File: src/rtl/line_position_calc_if.sv
// Sample stream in from the ADC reader and frame results out to the steering stage.
interface line_position_calc_if;
  logic [11:0] sample_data;
  logic [1:0]  sample_ch;
  logic        sample_valid;
  logic [3:0]  sensor_bits;
  logic [7:0]  pos_error;
  logic        pos_valid;
  logic        line_lost;
  logic        junction;
  logic        seq_err;

  modport master (
    output sample_data, sample_ch, sample_valid,
    input  sensor_bits, pos_error, pos_valid, line_lost, junction, seq_err
  );

  modport slave (
    input  sample_data, sample_ch, sample_valid,
    output sensor_bits, pos_error, pos_valid, line_lost, junction, seq_err
  );
endinterface

File: src/rtl/line_position_calc.sv
// Assembles tagged ADC samples into 4-channel frames, thresholds with hysteresis,
// and produces a signed line-position error plus line-lost / junction flags.
module line_position_calc #(
  parameter int THRESH_HI   = 2048,
  parameter int THRESH_LO   = 1792,
  parameter int LOST_FRAMES = 8
) (
  input logic           clk,
  input logic           rst,
  line_position_calc_if.slave bus
);
  localparam int STAGES = 1;

  typedef enum logic [1:0] {COLLECT0, COLLECT1, COLLECT2, COLLECT3} state_t;

  state_t             state_q;
  logic [2:0]         frame_q;
  logic [3:0]         sensor_bits_q;
  logic [STAGES:0]    vld_pipe;
  logic signed [7:0]  pos_error_q;
  logic signed [7:0]  last_err_q;
  logic [7:0]         lost_cnt_q;
  logic               line_lost_q;
  logic               junction_q;
  logic               seq_err_q;

  logic               hit;
  logic               hyst_bit;
  logic               frame_done;
  logic signed [7:0]  tbl_err;
  logic signed [7:0]  err_d;
  logic [7:0]         lost_d;
  logic               none_on;

  // Hysteresis reference is the channel's bit from the last completed frame.
  always_comb begin
    hyst_bit = sensor_bits_q[bus.sample_ch];
    if (bus.sample_data >= 12'(THRESH_HI))     hyst_bit = 1'b1;
    else if (bus.sample_data < 12'(THRESH_LO)) hyst_bit = 1'b0;
  end

  assign hit        = bus.sample_valid && (bus.sample_ch == state_q);
  assign frame_done = hit && (state_q == COLLECT3);

  // trunc(16*S/n) with weights -3,-1,+1,+3 on ch0..ch3
  always_comb begin
    tbl_err = 8'sd0;
    case (sensor_bits_q)
      4'b0001: tbl_err = -8'sd48;
      4'b0010: tbl_err = -8'sd16;
      4'b0011: tbl_err = -8'sd32;
      4'b0100: tbl_err =  8'sd16;
      4'b0101: tbl_err = -8'sd16;
      4'b0111: tbl_err = -8'sd16;
      4'b1000: tbl_err =  8'sd48;
      4'b1010: tbl_err =  8'sd16;
      4'b1011: tbl_err = -8'sd5;
      4'b1100: tbl_err =  8'sd32;
      4'b1101: tbl_err =  8'sd5;
      4'b1110: tbl_err =  8'sd16;
      default: tbl_err = 8'sd0;
    endcase
  end

  assign none_on = (sensor_bits_q == 4'b0000);

  always_comb begin
    err_d  = tbl_err;
    lost_d = 8'd0;
    if (none_on) begin
      if (last_err_q < 0)      err_d = -8'sd127;
      else if (last_err_q > 0) err_d =  8'sd127;
      else                     err_d =  8'sd0;
      lost_d = (lost_cnt_q == 8'(LOST_FRAMES)) ? lost_cnt_q : lost_cnt_q + 8'd1;
    end
  end

  always_ff @(posedge clk) begin
    if (!rst) begin
      state_q       <= COLLECT0;
      frame_q       <= '0;
      sensor_bits_q <= '0;
      vld_pipe      <= '0;
      pos_error_q   <= '0;
      last_err_q    <= '0;
      lost_cnt_q    <= '0;
      line_lost_q   <= 1'b0;
      junction_q    <= 1'b0;
      seq_err_q     <= 1'b0;
    end else begin
      vld_pipe <= {vld_pipe[STAGES-1:0], frame_done};
      if (bus.sample_valid) begin
        if (hit) begin
          case (state_q)
            COLLECT0: begin frame_q[0] <= hyst_bit; state_q <= COLLECT1; end
            COLLECT1: begin frame_q[1] <= hyst_bit; state_q <= COLLECT2; end
            COLLECT2: begin frame_q[2] <= hyst_bit; state_q <= COLLECT3; end
            default: begin
              sensor_bits_q <= {hyst_bit, frame_q};
              state_q       <= COLLECT0;
            end
          endcase
        end else begin
          // Out-of-order: drop the partial frame; a ch0 restarts a frame.
          seq_err_q <= 1'b1;
          if (bus.sample_ch == 2'd0) begin
            frame_q[0] <= hyst_bit;
            state_q    <= COLLECT1;
          end else begin
            state_q    <= COLLECT0;
          end
        end
      end
      if (vld_pipe[0]) begin
        pos_error_q <= err_d;
        junction_q  <= &sensor_bits_q;
        lost_cnt_q  <= lost_d;
        line_lost_q <= (lost_d == 8'(LOST_FRAMES));
        if (!none_on) last_err_q <= tbl_err;
      end
    end
  end

  assign bus.sensor_bits = sensor_bits_q;
  assign bus.pos_error   = pos_error_q;
  assign bus.pos_valid   = vld_pipe[STAGES];
  assign bus.line_lost   = line_lost_q;
  assign bus.junction    = junction_q;
  assign bus.seq_err     = seq_err_q;
endmodule

File: src/flat_wrapper.sv
// flat-port wrapper written by rule: the top's interface ports become plain ports
module line_position_calc_flat 
#(
  parameter int THRESH_HI   = 2048,
  parameter int THRESH_LO   = 1792,
  parameter int LOST_FRAMES = 8
)
  (clk, rst, bus_sample_data, bus_sample_ch, bus_sample_valid, bus_sensor_bits, bus_pos_error, bus_pos_valid, bus_line_lost, bus_junction, bus_seq_err);
  line_position_calc_if bus_i ();
  input logic clk;
  input logic rst;
  input wire logic [$bits(bus_i.sample_data)-1:0] bus_sample_data;
  input wire logic [$bits(bus_i.sample_ch)-1:0] bus_sample_ch;
  input wire logic [$bits(bus_i.sample_valid)-1:0] bus_sample_valid;
  output wire logic [$bits(bus_i.sensor_bits)-1:0] bus_sensor_bits;
  output wire logic [$bits(bus_i.pos_error)-1:0] bus_pos_error;
  output wire logic [$bits(bus_i.pos_valid)-1:0] bus_pos_valid;
  output wire logic [$bits(bus_i.line_lost)-1:0] bus_line_lost;
  output wire logic [$bits(bus_i.junction)-1:0] bus_junction;
  output wire logic [$bits(bus_i.seq_err)-1:0] bus_seq_err;
  assign bus_i.sample_data = bus_sample_data;
  assign bus_i.sample_ch = bus_sample_ch;
  assign bus_i.sample_valid = bus_sample_valid;
  assign bus_sensor_bits = bus_i.sensor_bits;
  assign bus_pos_error = bus_i.pos_error;
  assign bus_pos_valid = bus_i.pos_valid;
  assign bus_line_lost = bus_i.line_lost;
  assign bus_junction = bus_i.junction;
  assign bus_seq_err = bus_i.seq_err;
  line_position_calc #(.THRESH_HI(THRESH_HI), .THRESH_LO(THRESH_LO), .LOST_FRAMES(LOST_FRAMES)) u_core (.clk(clk), .rst(rst), .bus(bus_i));
endmodule
File: config.mk
export PLATFORM = asap7
export DESIGN_NAME = line_position_calc_flat
export DESIGN_NICKNAME = d
export VERILOG_FILES = /design/src/rtl/line_position_calc_if.sv /design/src/rtl/line_position_calc.sv /design/src/flat_wrapper.sv
export SDC_FILE = /design/constraint.sdc
export NUM_CORES = 1
export LEC_CHECK = 0
export ABC_AREA = 1
export BUFFER_PORTS_ARGS = -buffer_cell BUFx2_ASAP7_75t_R
export CORE_MARGIN = 1
export CORE_UTILIZATION = 52
export CORNER = TC
export CTS_CLUSTER_SIZE = 24
export DETAILED_ROUTE_END_ITERATION = 10
export GPL_TIMING_DRIVEN = 0
export HOLD_SLACK_MARGIN = 8.0
export PLACE_DENSITY_LB_ADDON = 0.08
export SETUP_SLACK_MARGIN = 40.0
export SLEW_MARGIN = 20
export SYNTH_ARGS = -nofsm -noshare
export SYNTH_HDL_FRONTEND = slang
export SYNTH_SLANG_ARGS = --single-unit
File: constraint.sdc
# times in ps, capacitances in fF
create_clock -name clk -period 260 [get_ports clk]
set_input_delay 0 -clock clk [delete_from_list [all_inputs] [get_ports clk]]
set_output_delay 0 -clock clk [all_outputs]
set_load 2 [all_outputs]
==> results.json, run 1 <==
{
  "path_clk_slew_ps": 37,
  "die_w_um": 9.93,
  "core_um2": 61.7,
  "status": "complete, but fails checks",
  "cts_tree": "done",
  "first_global_vias": 2134,
  "dp_hpwl_um": 397,
  "ys_ff_latch": 41,
  "slowest_delay_ps": 61,
  "syn_inst": 250,
  "grt_pass1_wl_um": 939,
  "syn_area_um2": 32.7,
  "crit_type": "flip-flop to flip-flop",
  "wire_per_inst_um": 1.51,
  "holdWs_ps": 10.2,
  "synthArstFlopShare_pct": 0,
  "crit_buf_inv": 3,
  "p_total_uw": 316,
  "hp-class": "input port to flip-flop",
  "grt_max_degree": 13,
  "cp-end-kind": "flip-flop",
  "fin_nets": 335,
  "cts_sinks": 41,
  "synth_seq_area_share_pct": 36.6,
  "clock.fmax_mhz": 3470,
  "cts-root-buf": "BUFx2",
  "insertion_delay_ps": 55,
  "numCtsBuffers": 5,
  "cp_slowest_cell": "DFFHQNx1",
  "routed_wl_um": 566,
  "p_leak_nw": 43.7,
  "vias_per_cell": 6.03,
  "dieArea_um2": 98.5,
  "finalSetupViolations": 8,
  "final.setup.worst_slack_ps": -27.9,
  "nFillCells": 336,
  "fin_crit_sh_pct": 111,
  "fin_worst_skew_ps": 5.22,
  "slew_violations": 0,
  "yosysTopAreaCell": "DFFHQNx1",
  "grt_use_total_pct": 7.45,
  "dr.pass1.iters": 3,
  "cp_max_fo": 7,
  "netlist_top_cells_area": "DFFHQNx1 37%, AOI21x1 10%, NOR2x1 5.1%",
  "rsz0062_at_grt": "yes",
  "worstPathArrival_ps": 328,
  "min_period_ps": 288,
  "power.density_nw_per_um2": 7690,
  "ant_nets": 0,
  "synthToLayoutAreaGrowth_pct": 25.9,
  "cp_cell_sequence": "BUFx6f, XNOR2x1, NOR3x2, BUFx3, NAND3x1, AOI21x1, BUFx6f, AND2x4, OAI21x1, OAI21x1",
  "drc": 0,
  "place_congestion": 0.542,
  "worstMarginPinSlew_ps": 75.0,
  "yosys_warnings": 1,
  "yosysUniqueCellTypes": 28,
  "hold_violations": 0,
  "drive_above_1_share_pct": 42.1,
  "detailedRoute.firstIterationViolations": 13,
  "synth_top_area_share_pct": 36.6,
  "syn_nets": 267,
  "maxCapViolCount": 0,
  "grt_overflow_total": 0,
  "synthFlopType": "DFFHQNx1",
  "cts_max_level": 2,
  "cp_top_family": "buffers and inverters",
  "ff2ff_setup_slack_ps": -28,
  "cp-start-kind": "flip-flop",
  "yosys-top-cells-count": "41 x DFFHQNx1, 31 x INVx1, 28 x AOI21x1",
  "die_h_um": 9.93,
  "start_util_pct": 52.9,
  "avgSynthCellArea_um2": 0.131,
  "via_count": 2266,
  "cts_buffer_depth": 2,
  "rows": 29,
  "maxSlewHeadroom_pct": 76.6,
  "antennaDiodeCount": 0,
  "peakVddDrop_uv": 1640,
  "violations": "setup timing",
  "ioPinCount": 33,
  "port_buffers": 24,
  "yosysMostFrequentCell": "DFFHQNx1",
  "cp.required_ps": 301
}
## logic make-up (layout without fill, tap and decap cells)
group / count (synthesis) / count (layout) / share of synthesized area (%)
simple gates: 76 / 76 / 25.8
fa+ha+maj: 1 / 1 / 0.402
buf+inv: 47 / 115 / 7.94
flops: 41 / 41 / 36.6
xor+xnor: 6 / 6 / 3.03
compound gates: 79 / 79 / 26.2
## registers in the layout (all words and copies together), names as in the netlist
name and flops:
u_core.tbl_err 6, u_core.bus.seq_err 1, u_core.bus.pos_error 7, u_core.state_q 2
u_core.vld_pipe 2, u_core.frame_q 3, u_core.lost_cnt_q 8, u_core.last_err_q 6
u_core.bus.junction 1, u_core.bus.sensor_bits 4, u_core.bus.line_lost 1
## placed cells by master (no fill, tap or decap), drive strengths merged
master / netlist / final
OA211: 4 / 4
OAI21: 12 / 12
XOR2: 4 / 4
NOR2: 22 / 22
AND2: 4 / 4
AOI21: 28 / 28
OA21: 15 / 15
OR3: 9 / 9
AO21: 18 / 18
AND4: 2 / 2
XNOR2: 2 / 2
NAND2: 17 / 17
DFFHQN: 41 / 41
AOI211: 1 / 1
AND3: 8 / 8
NAND3: 8 / 8
OA22: 1 / 1
MAJ: 1 / 1
BUF: 10 / 77
NOR3: 6 / 6
INV: 37 / 38
## per-stage QoR
step | TNS [ps] | setup slack, ps | utilization, % | instance area (um^2) | std cells
6_report | -159 | -27.9 | 66.7 | 41.1 | 376
5_1_grt | -246 | -37.0 | 66.7 | 41.1 | 376
4_1_cts | -124 | -27.2 | 65.0 | 40.2 | 368
3_5_place_dp | -130 | -33.7 | 59.5 | 36.7 | 332
3_3_place_gp | -124 | -32.0 | 59.5 | 36.7 | 332
2_1_floorplan | -31.3 | -13.7 | - | 33.3 | 250
## worst min-delay path: stages
cell,delay (ps)
BUFx2,15
BUFx2,17
AO21x1,26
OA21x2,27
## what timing repair did
action,in CTS,in global routing
pin swaps,19,25
endpoints found under the setup margin,30,34
setup buffers,24,8
hold endpoints to repair,16,0
resized for setup,7,6
cloned,0,0
hold buffers,5,0
## metal layers
layer  global-route usage [%]  vias up  routed length, um
M2                       16.2     1230                222
M3                       15.5       73                296
M4                       2.65       13                 38
M6                          0        0                  0
M1                          -      950                  -
M7                          0        -                  0
M5                       1.77        0                  9
## final cells by class
type	instances	area [um^2]	area share, %
buffer	10	0.948	2.30
clock buffer	6	0.569	1.38
clock inverter	1	0.0729	0.177
inverter	37	1.79	4.36
multi-input combinational	162	18.9	45.8
sequential	41	12.0	29.1
tap	58	1.69	4.11
timing repair buffer	61	5.26	12.8
## final timing paths
check | cells past startpoint | end | from
worst max register to register | 10 | u_core.tbl_err[5] | u_core.state_q[0]
worst max-delay path | 10 | u_core.tbl_err[5] | u_core.state_q[0]
worst min register to register | 2 | u_core.last_err_q[4] | u_core.tbl_err[4]
worst min-delay path | 4 | u_core.frame_q[0] | bus_sample_data[11]
## power by group
group	internal [mW]	total, mW	switching (mW)
sequential	0.186	0.187	0.000684
combinational	0.0133	0.0301	0.0168
clock	0.0374	0.0992	0.0618
total	0.237	0.316	0.0793
No activity file was read; power rests on OpenSTA's default activity.
==> run 2, diff against run 1 <==
--- a/config.mk
+++ b/config.mk
@@ -7,6 +7,6 @@
 export LEC_CHECK = 0
-export ABC_AREA = 1
+export ABC_AREA = 0
 export BUFFER_PORTS_ARGS = -buffer_cell BUFx2_ASAP7_75t_R
 export CORE_MARGIN = 1
-export CORE_UTILIZATION = 52
+export CORE_UTILIZATION = 55
 export CORNER = TC
==> constraint.sdc (replaced) <==
# times in ps, capacitances in fF
create_clock -name clk -period 340 [get_ports clk]
set_input_delay 51 -clock clk [delete_from_list [all_inputs] [get_ports clk]]
set_output_delay 51 -clock clk [all_outputs]
set_load 2 [all_outputs]
==> results.json, run 2 <==
{
  "status": "finished, final reports clean",
  "holdPathStages": 3,
  "peakVddDrop_uv": 1670,
  "final_common_cell": "DFFHQNx1",
  "cts_buffer_depth": 2,
  "die_w_um": 9.40,
  "rsz0062_at_grt": "no",
  "synthToLayoutAreaGrowth_pct": 13.4,
  "dr.pass1.iters": 3,
  "ff2ff_path_depth": 7,
  "synth_comb_area_leader": "simple AND/OR/NAND/NOR gates",
  "synthAdderAreaFrac_pct": 0.873,
  "yosys.area_share.simple_pct": 24.3,
  "synth_compound_gate_area_share_pct": 22.5,
  "cp-end-kind": "flip-flop",
  "final_cell_mix": "41 x DFFHQNx1, 37 x INVx1, 36 x BUFx2",
  "cts_sinks": 41,
  "power.density_nw_per_um2": 6570,
  "routed_wl_um": 487,
  "syn_inst": 238,
  "yosys-top-cells-count": "41 x DFFHQNx1, 37 x INVx1, 20 x OA21x2",
  "yosysMostFrequentCell": "DFFHQNx1",
  "via_count": 2042,
  "syn_area_um2": 30.1,
  "numCtsBuffers": 5,
  "yosysTopAreaCell": "DFFHQNx1",
  "cp_max_fo": 7,
  "drc": 0,
  "hp-class": "input port to flip-flop",
  "crit_type": "flip-flop to flip-flop",
  "ioPinCount": 33,
  "final_core_util_pct": 63.7,
  "grt_use_total_pct": 7.20,
  "ant_nets": 0,
  "synth_xor_area_share_pct": 2.71,
  "cts_resized": 0,
  "wire_per_inst_um": 1.50,
  "fin_crit_sh_pct": 85.3,
  "final_area_um2": 34.1,
  "yosysUniqueCellTypes": 32,
  "dpl_cell_area_um2": 33.3,
  "ys_ff_latch": 41,
  "drt-m2-wl_um": 207,
  "top_register": "u_core.lost_cnt_q",
  "rows": 27,
  "dieArea_um2": 88.3,
  "vias_per_cell": 6.28,
  "multi_input_area_um2": 15.2,
  "grt_max_degree": 14,
  "worstMarginPinSlew_ps": 72.9,
  "path_clk_slew_ps": 36,
  "avgSynthCellArea_um2": 0.126,
  "slew_violations": 0,
  "core_um2": 53.5,
  "place_congestion": 0.519,
  "regArea_um2": 12.0,
  "port_buffers": 23,
  "drive_above_1_share_pct": 41.3,
  "netlist_top_cells_area": "DFFHQNx1 40%, OA21x2 6.8%, OA211x2 5.8%",
  "grt_overflow_total": 0,
  "worstPathArrival_ps": 332,
  "largest_reg_flops": 8,
  "start_util_pct": 56.2,
  "syn_nets": 255,
  "synth_top_area_share_pct": 39.7,
  "p_leak_nw": 35.6,
  "cp.required_ps": 382,
  "die_h_um": 9.40,
  "finalSetupViolations": 0,
  "insertion_delay_ps": 54,
  "dp_hpwl_um": 368,
  "clock.fmax_mhz": 3450,
  "nFillCells": 317,
  "yosys_warnings": 1,
  "route.m3.wl_um": 232,
  "routed-wl-m4_um": 33,
  "cp-start-kind": "flip-flop",
  "detailedRoute.firstIterationViolations": 19,
  "first_global_vias": 1914,
  "maxSlewHeadroom_pct": 77.2,
  "finalSetupTns_ps": 0,
  "min_period_ps": 290,
  "cts_tree": "done",
  "fin_nets": 287,
  "antennaDiodeCount": 0,
  "synthFlopType": "DFFHQNx1",
  "grt_pass1_wl_um": 822,
  "hold_violations": 0,
  "fin_worst_skew_ps": 5.50,
  "maxCapViolCount": 0,
  "synthArstFlopShare_pct": 0,
  "cts_max_level": 2,
  "cts-root-buf": "BUFx2",
  "synth_seq_area_share_pct": 39.7
}
[run 2: timing repair]
action | CTS | global route
setup endpoints to repair | 1 | 1
setup buffers | 1 | 1
gates cloned | 0 | 0
hold buffers | 0 | 0
pin swaps | 0 | 0
[run 2: cells by family after synthesis]
group | after synthesis
buffers and inverters | 51
DFF | 41
xor gates and xnor gates | 5
AOI/OAI and AO/OA | 61
adders and majority gates | 2
and+or+nand+nor | 78
[run 2: final timing paths]
kind	start	endpoint	slack [ps]
max	u_core.state_q[0]	u_core.tbl_err[5]	50
min	bus_sample_valid	u_core.state_q[0]	26
max reg2reg	u_core.state_q[0]	u_core.tbl_err[5]	50
min reg2reg	u_core.bus.junction	u_core.bus.junction	68
[run 2: metal layers]
layer,share of wire (%),track usage [%],vias up
M5,2.7,2.58,0
M2,43,16.1,1091
M6,0,0,0
M7,0,0,-
M3,48,13.9,69
M1,-,-,867
M4,6.8,2.47,15
[run 2: through the flow]
stage | instances | setup slack [ps] | hold WS [ps] | power [mW]
finish | 325 | 49.9 | 25.5 | 0.224
floorplan | 238 | 56.4 | 66.4 | 0.158
CTS | 324 | 46.0 | 23.8 | 0.225
global route | 325 | 41.4 | 24.3 | 0.230
global placement | 315 | 44.1 | 70.8 | 0.162
detailed placement | 315 | 43.1 | 70.8 | 0.162
[run 2: report_power, final]
group / switching (mW) / total [mW] / internal (mW)
registers: 0.000579 / 0.143 / 0.142
logic: 0.00650 / 0.0124 / 0.00585
clock network: 0.0480 / 0.0690 / 0.0211
total: 0.0551 / 0.224 / 0.169
[run 2: cell type report]
class                      instances  share of cell area (%)
tap                               54                    4.62
timing repair buffer              25                    5.43
inverter                          39                    5.13
clock inverter                     2                   0.513
multi-input combinational        146                    44.4
buffer                            12                    3.55
clock buffer                       6                    1.28
sequential                        41                    35.0
[run 2: worst max-delay path, cell delays in order (launching register included)]
cell and delay (ps):
DFFHQNx1 78, INVx1 28, AND5x1 55, OA21x2 31, OAI21x1 22, INVx3 17, AND3x1 25, AO221x2 21
==> run 3, diff against run 2 <==
- GPL_TIMING_DRIVEN: 0 -> 1
==> results.json, run 3 (same netlist as run 2, synthesis figures left out) <==
{
  "detailedRoute.firstIterationViolations": 29,
  "maxSlewHeadroom_pct": 73.4,
  "die_h_um": 9.40,
  "intPower_uw": 206,
  "start_util_pct": 56.2,
  "via_count": 2037,
  "final_cell_mix": "40 x DFFHQNx1, 37 x INVx1, 29 x BUFx2",
  "synthToLayoutAreaGrowth_pct": 13.1,
  "fin_nets": 282,
  "grt_use_total_pct": 6.91,
  "cts_sinks": 41,
  "grt_overflow_total": 0,
  "peakVddDrop_uv": 2020,
  "rsz0062_at_grt": "no",
  "place_ws_ps": 44.3,
  "final_common_cell": "DFFHQNx1",
  "drc": 0,
  "grt_max_degree": 27,
  "port_buffers": 24,
  "wire_per_inst_um": 1.46,
  "grt_pass1_wl_um": 788,
  "top_register": "u_core.lost_cnt_q",
  "cp-start-kind": "flip-flop",
  "insertion_delay_ps": 57,
  "path_clk_slew_ps": 40,
  "hold_violations": 0,
  "ioPinCount": 33,
  "seq_power_share_pct": 53.9,
  "min_period_ps": 289,
  "cts_buffer_depth": 2,
  "power.switching_uw": 58.5,
  "worstPathArrival_ps": 348,
  "finalSetupTns_ps": 0,
  "cp.required_ps": 399,
  "cts_max_level": 2,
  "status": "finished, final reports clean",
  "worstMarginPinSlew_ps": 85.3,
  "dp_hpwl_um": 343,
  "cp-end-kind": "flip-flop",
  "drive_above_1_share_pct": 40.6,
  "power.density_nw_per_um2": 7780,
  "antennaDiodeCount": 0,
  "clock.fmax_mhz": 3460,
  "pwr-share-clk_pct": 41.5,
  "ctsHoldBuffers": 0,
  "rows": 27,
  "dr.pass1.iters": 3,
  "switching_share_pct": 22.1,
  "cts-root-buf": "BUFx2",
  "place_congestion": 0.525,
  "vias_per_cell": 6.37,
  "fin_crit_sh_pct": 85.0,
  "core_um2": 53.5,
  "hp-class": "input port to flip-flop",
  "slew_violations": 0,
  "dieArea_um2": 88.3,
  "finalSetupViolations": 0,
  "cp_max_fo": 8,
  "die_w_um": 9.40,
  "ant_nets": 0,
  "comb_power_share_pct": 4.6,
  "largest_reg_flops": 8,
  "maxCapViolCount": 0,
  "numCtsBuffers": 5,
  "first_global_vias": 1899,
  "cts_tree": "done",
  "final.setup.worst_slack_ps": 50.9,
  "p_leak_nw": 35.2,
  "routed_wl_um": 467,
  "crit_type": "flip-flop to flip-flop",
  "fin_worst_skew_ps": 6.21
}
==> run 3: final cells by class <==
| cell class | instances | area (um^2) |
|---|---|---|
| Fill cell | 291 | 19.5 |
| Multi-Input combinational cell | 146 | 15.2 |
| Sequential cell | 41 | 12.0 |
| Timing Repair Buffer | 32 | 2.45 |
| Inverter | 39 | 1.75 |
| Tap cell | 54 | 1.57 |
| Clock buffer | 7 | 1.01 |
| Clock inverter | 1 | 0.117 |
==> run 3: timing repair <==
item / in CTS / in global routing
setup buffers: 0 / 2
endpoints found under the hold margin: 0 / 0
endpoints found under the setup margin: 0 / 2
gates resized for setup: 0 / 1
==> run 3: power groups by stage <==
stage               combinational [mW]  sequential, mW  clock (mW)
floorplan                      0.00901           0.149           0
global placement                0.0117           0.149           0
detailed placement              0.0117           0.149           0
CTS                             0.0118           0.143       0.111
global route                    0.0128           0.143       0.114
finish                          0.0121           0.143       0.110
==> run 3: path summary, 6_finish.rpt <==
check,depth (start not counted),slack [ps],start,to
max,6,51,u_core.state_q[1],u_core.tbl_err[5]
min,3,25,bus_sample_valid,u_core.state_q[0]
min reg2reg,2,67,u_core.bus.junction,u_core.bus.junction
max reg2reg,6,51,u_core.state_q[1],u_core.tbl_err[5]
==> run 3: metrics by stage <==
| stage | util [%] | instances | hold slack [ps] | area (um^2) | total power [mW] |
|---|---|---|---|---|---|
| 3_3_place_gp | 61.1 | 310 | 69.2 | 32.7 | 0.161 |
| 6_report | 63.6 | 320 | 25.5 | 34.0 | 0.265 |
| 3_5_place_dp | 61.1 | 310 | 69.6 | 32.7 | 0.161 |
| 5_1_grt | 63.6 | 320 | 22.9 | 34.0 | 0.270 |
| 2_1_floorplan | - | 238 | 66.4 | 30.1 | 0.158 |
| 4_1_cts | 63.2 | 318 | 23.3 | 33.8 | 0.265 |
==> run 3: worst max-delay path, stage by stage (launching register included) <==
cell,delay [ps]
DFFHQNx1,82
INVx1,21
AND5x1,53
AND2x2,27
OR3x1,38
NOR2x1,31
AO221x2,40
==> run 3: routing by layer <==
metal  global-route usage [%]  vias to the layer above  wire (um)
M7                          0                        -          0
M6                          0                        0          0
M5                       2.14                        0         11
M4                       3.17                       12         39
M3                       13.6                       92        222
M2                       14.7                     1076        194
M1                          -                      857          -
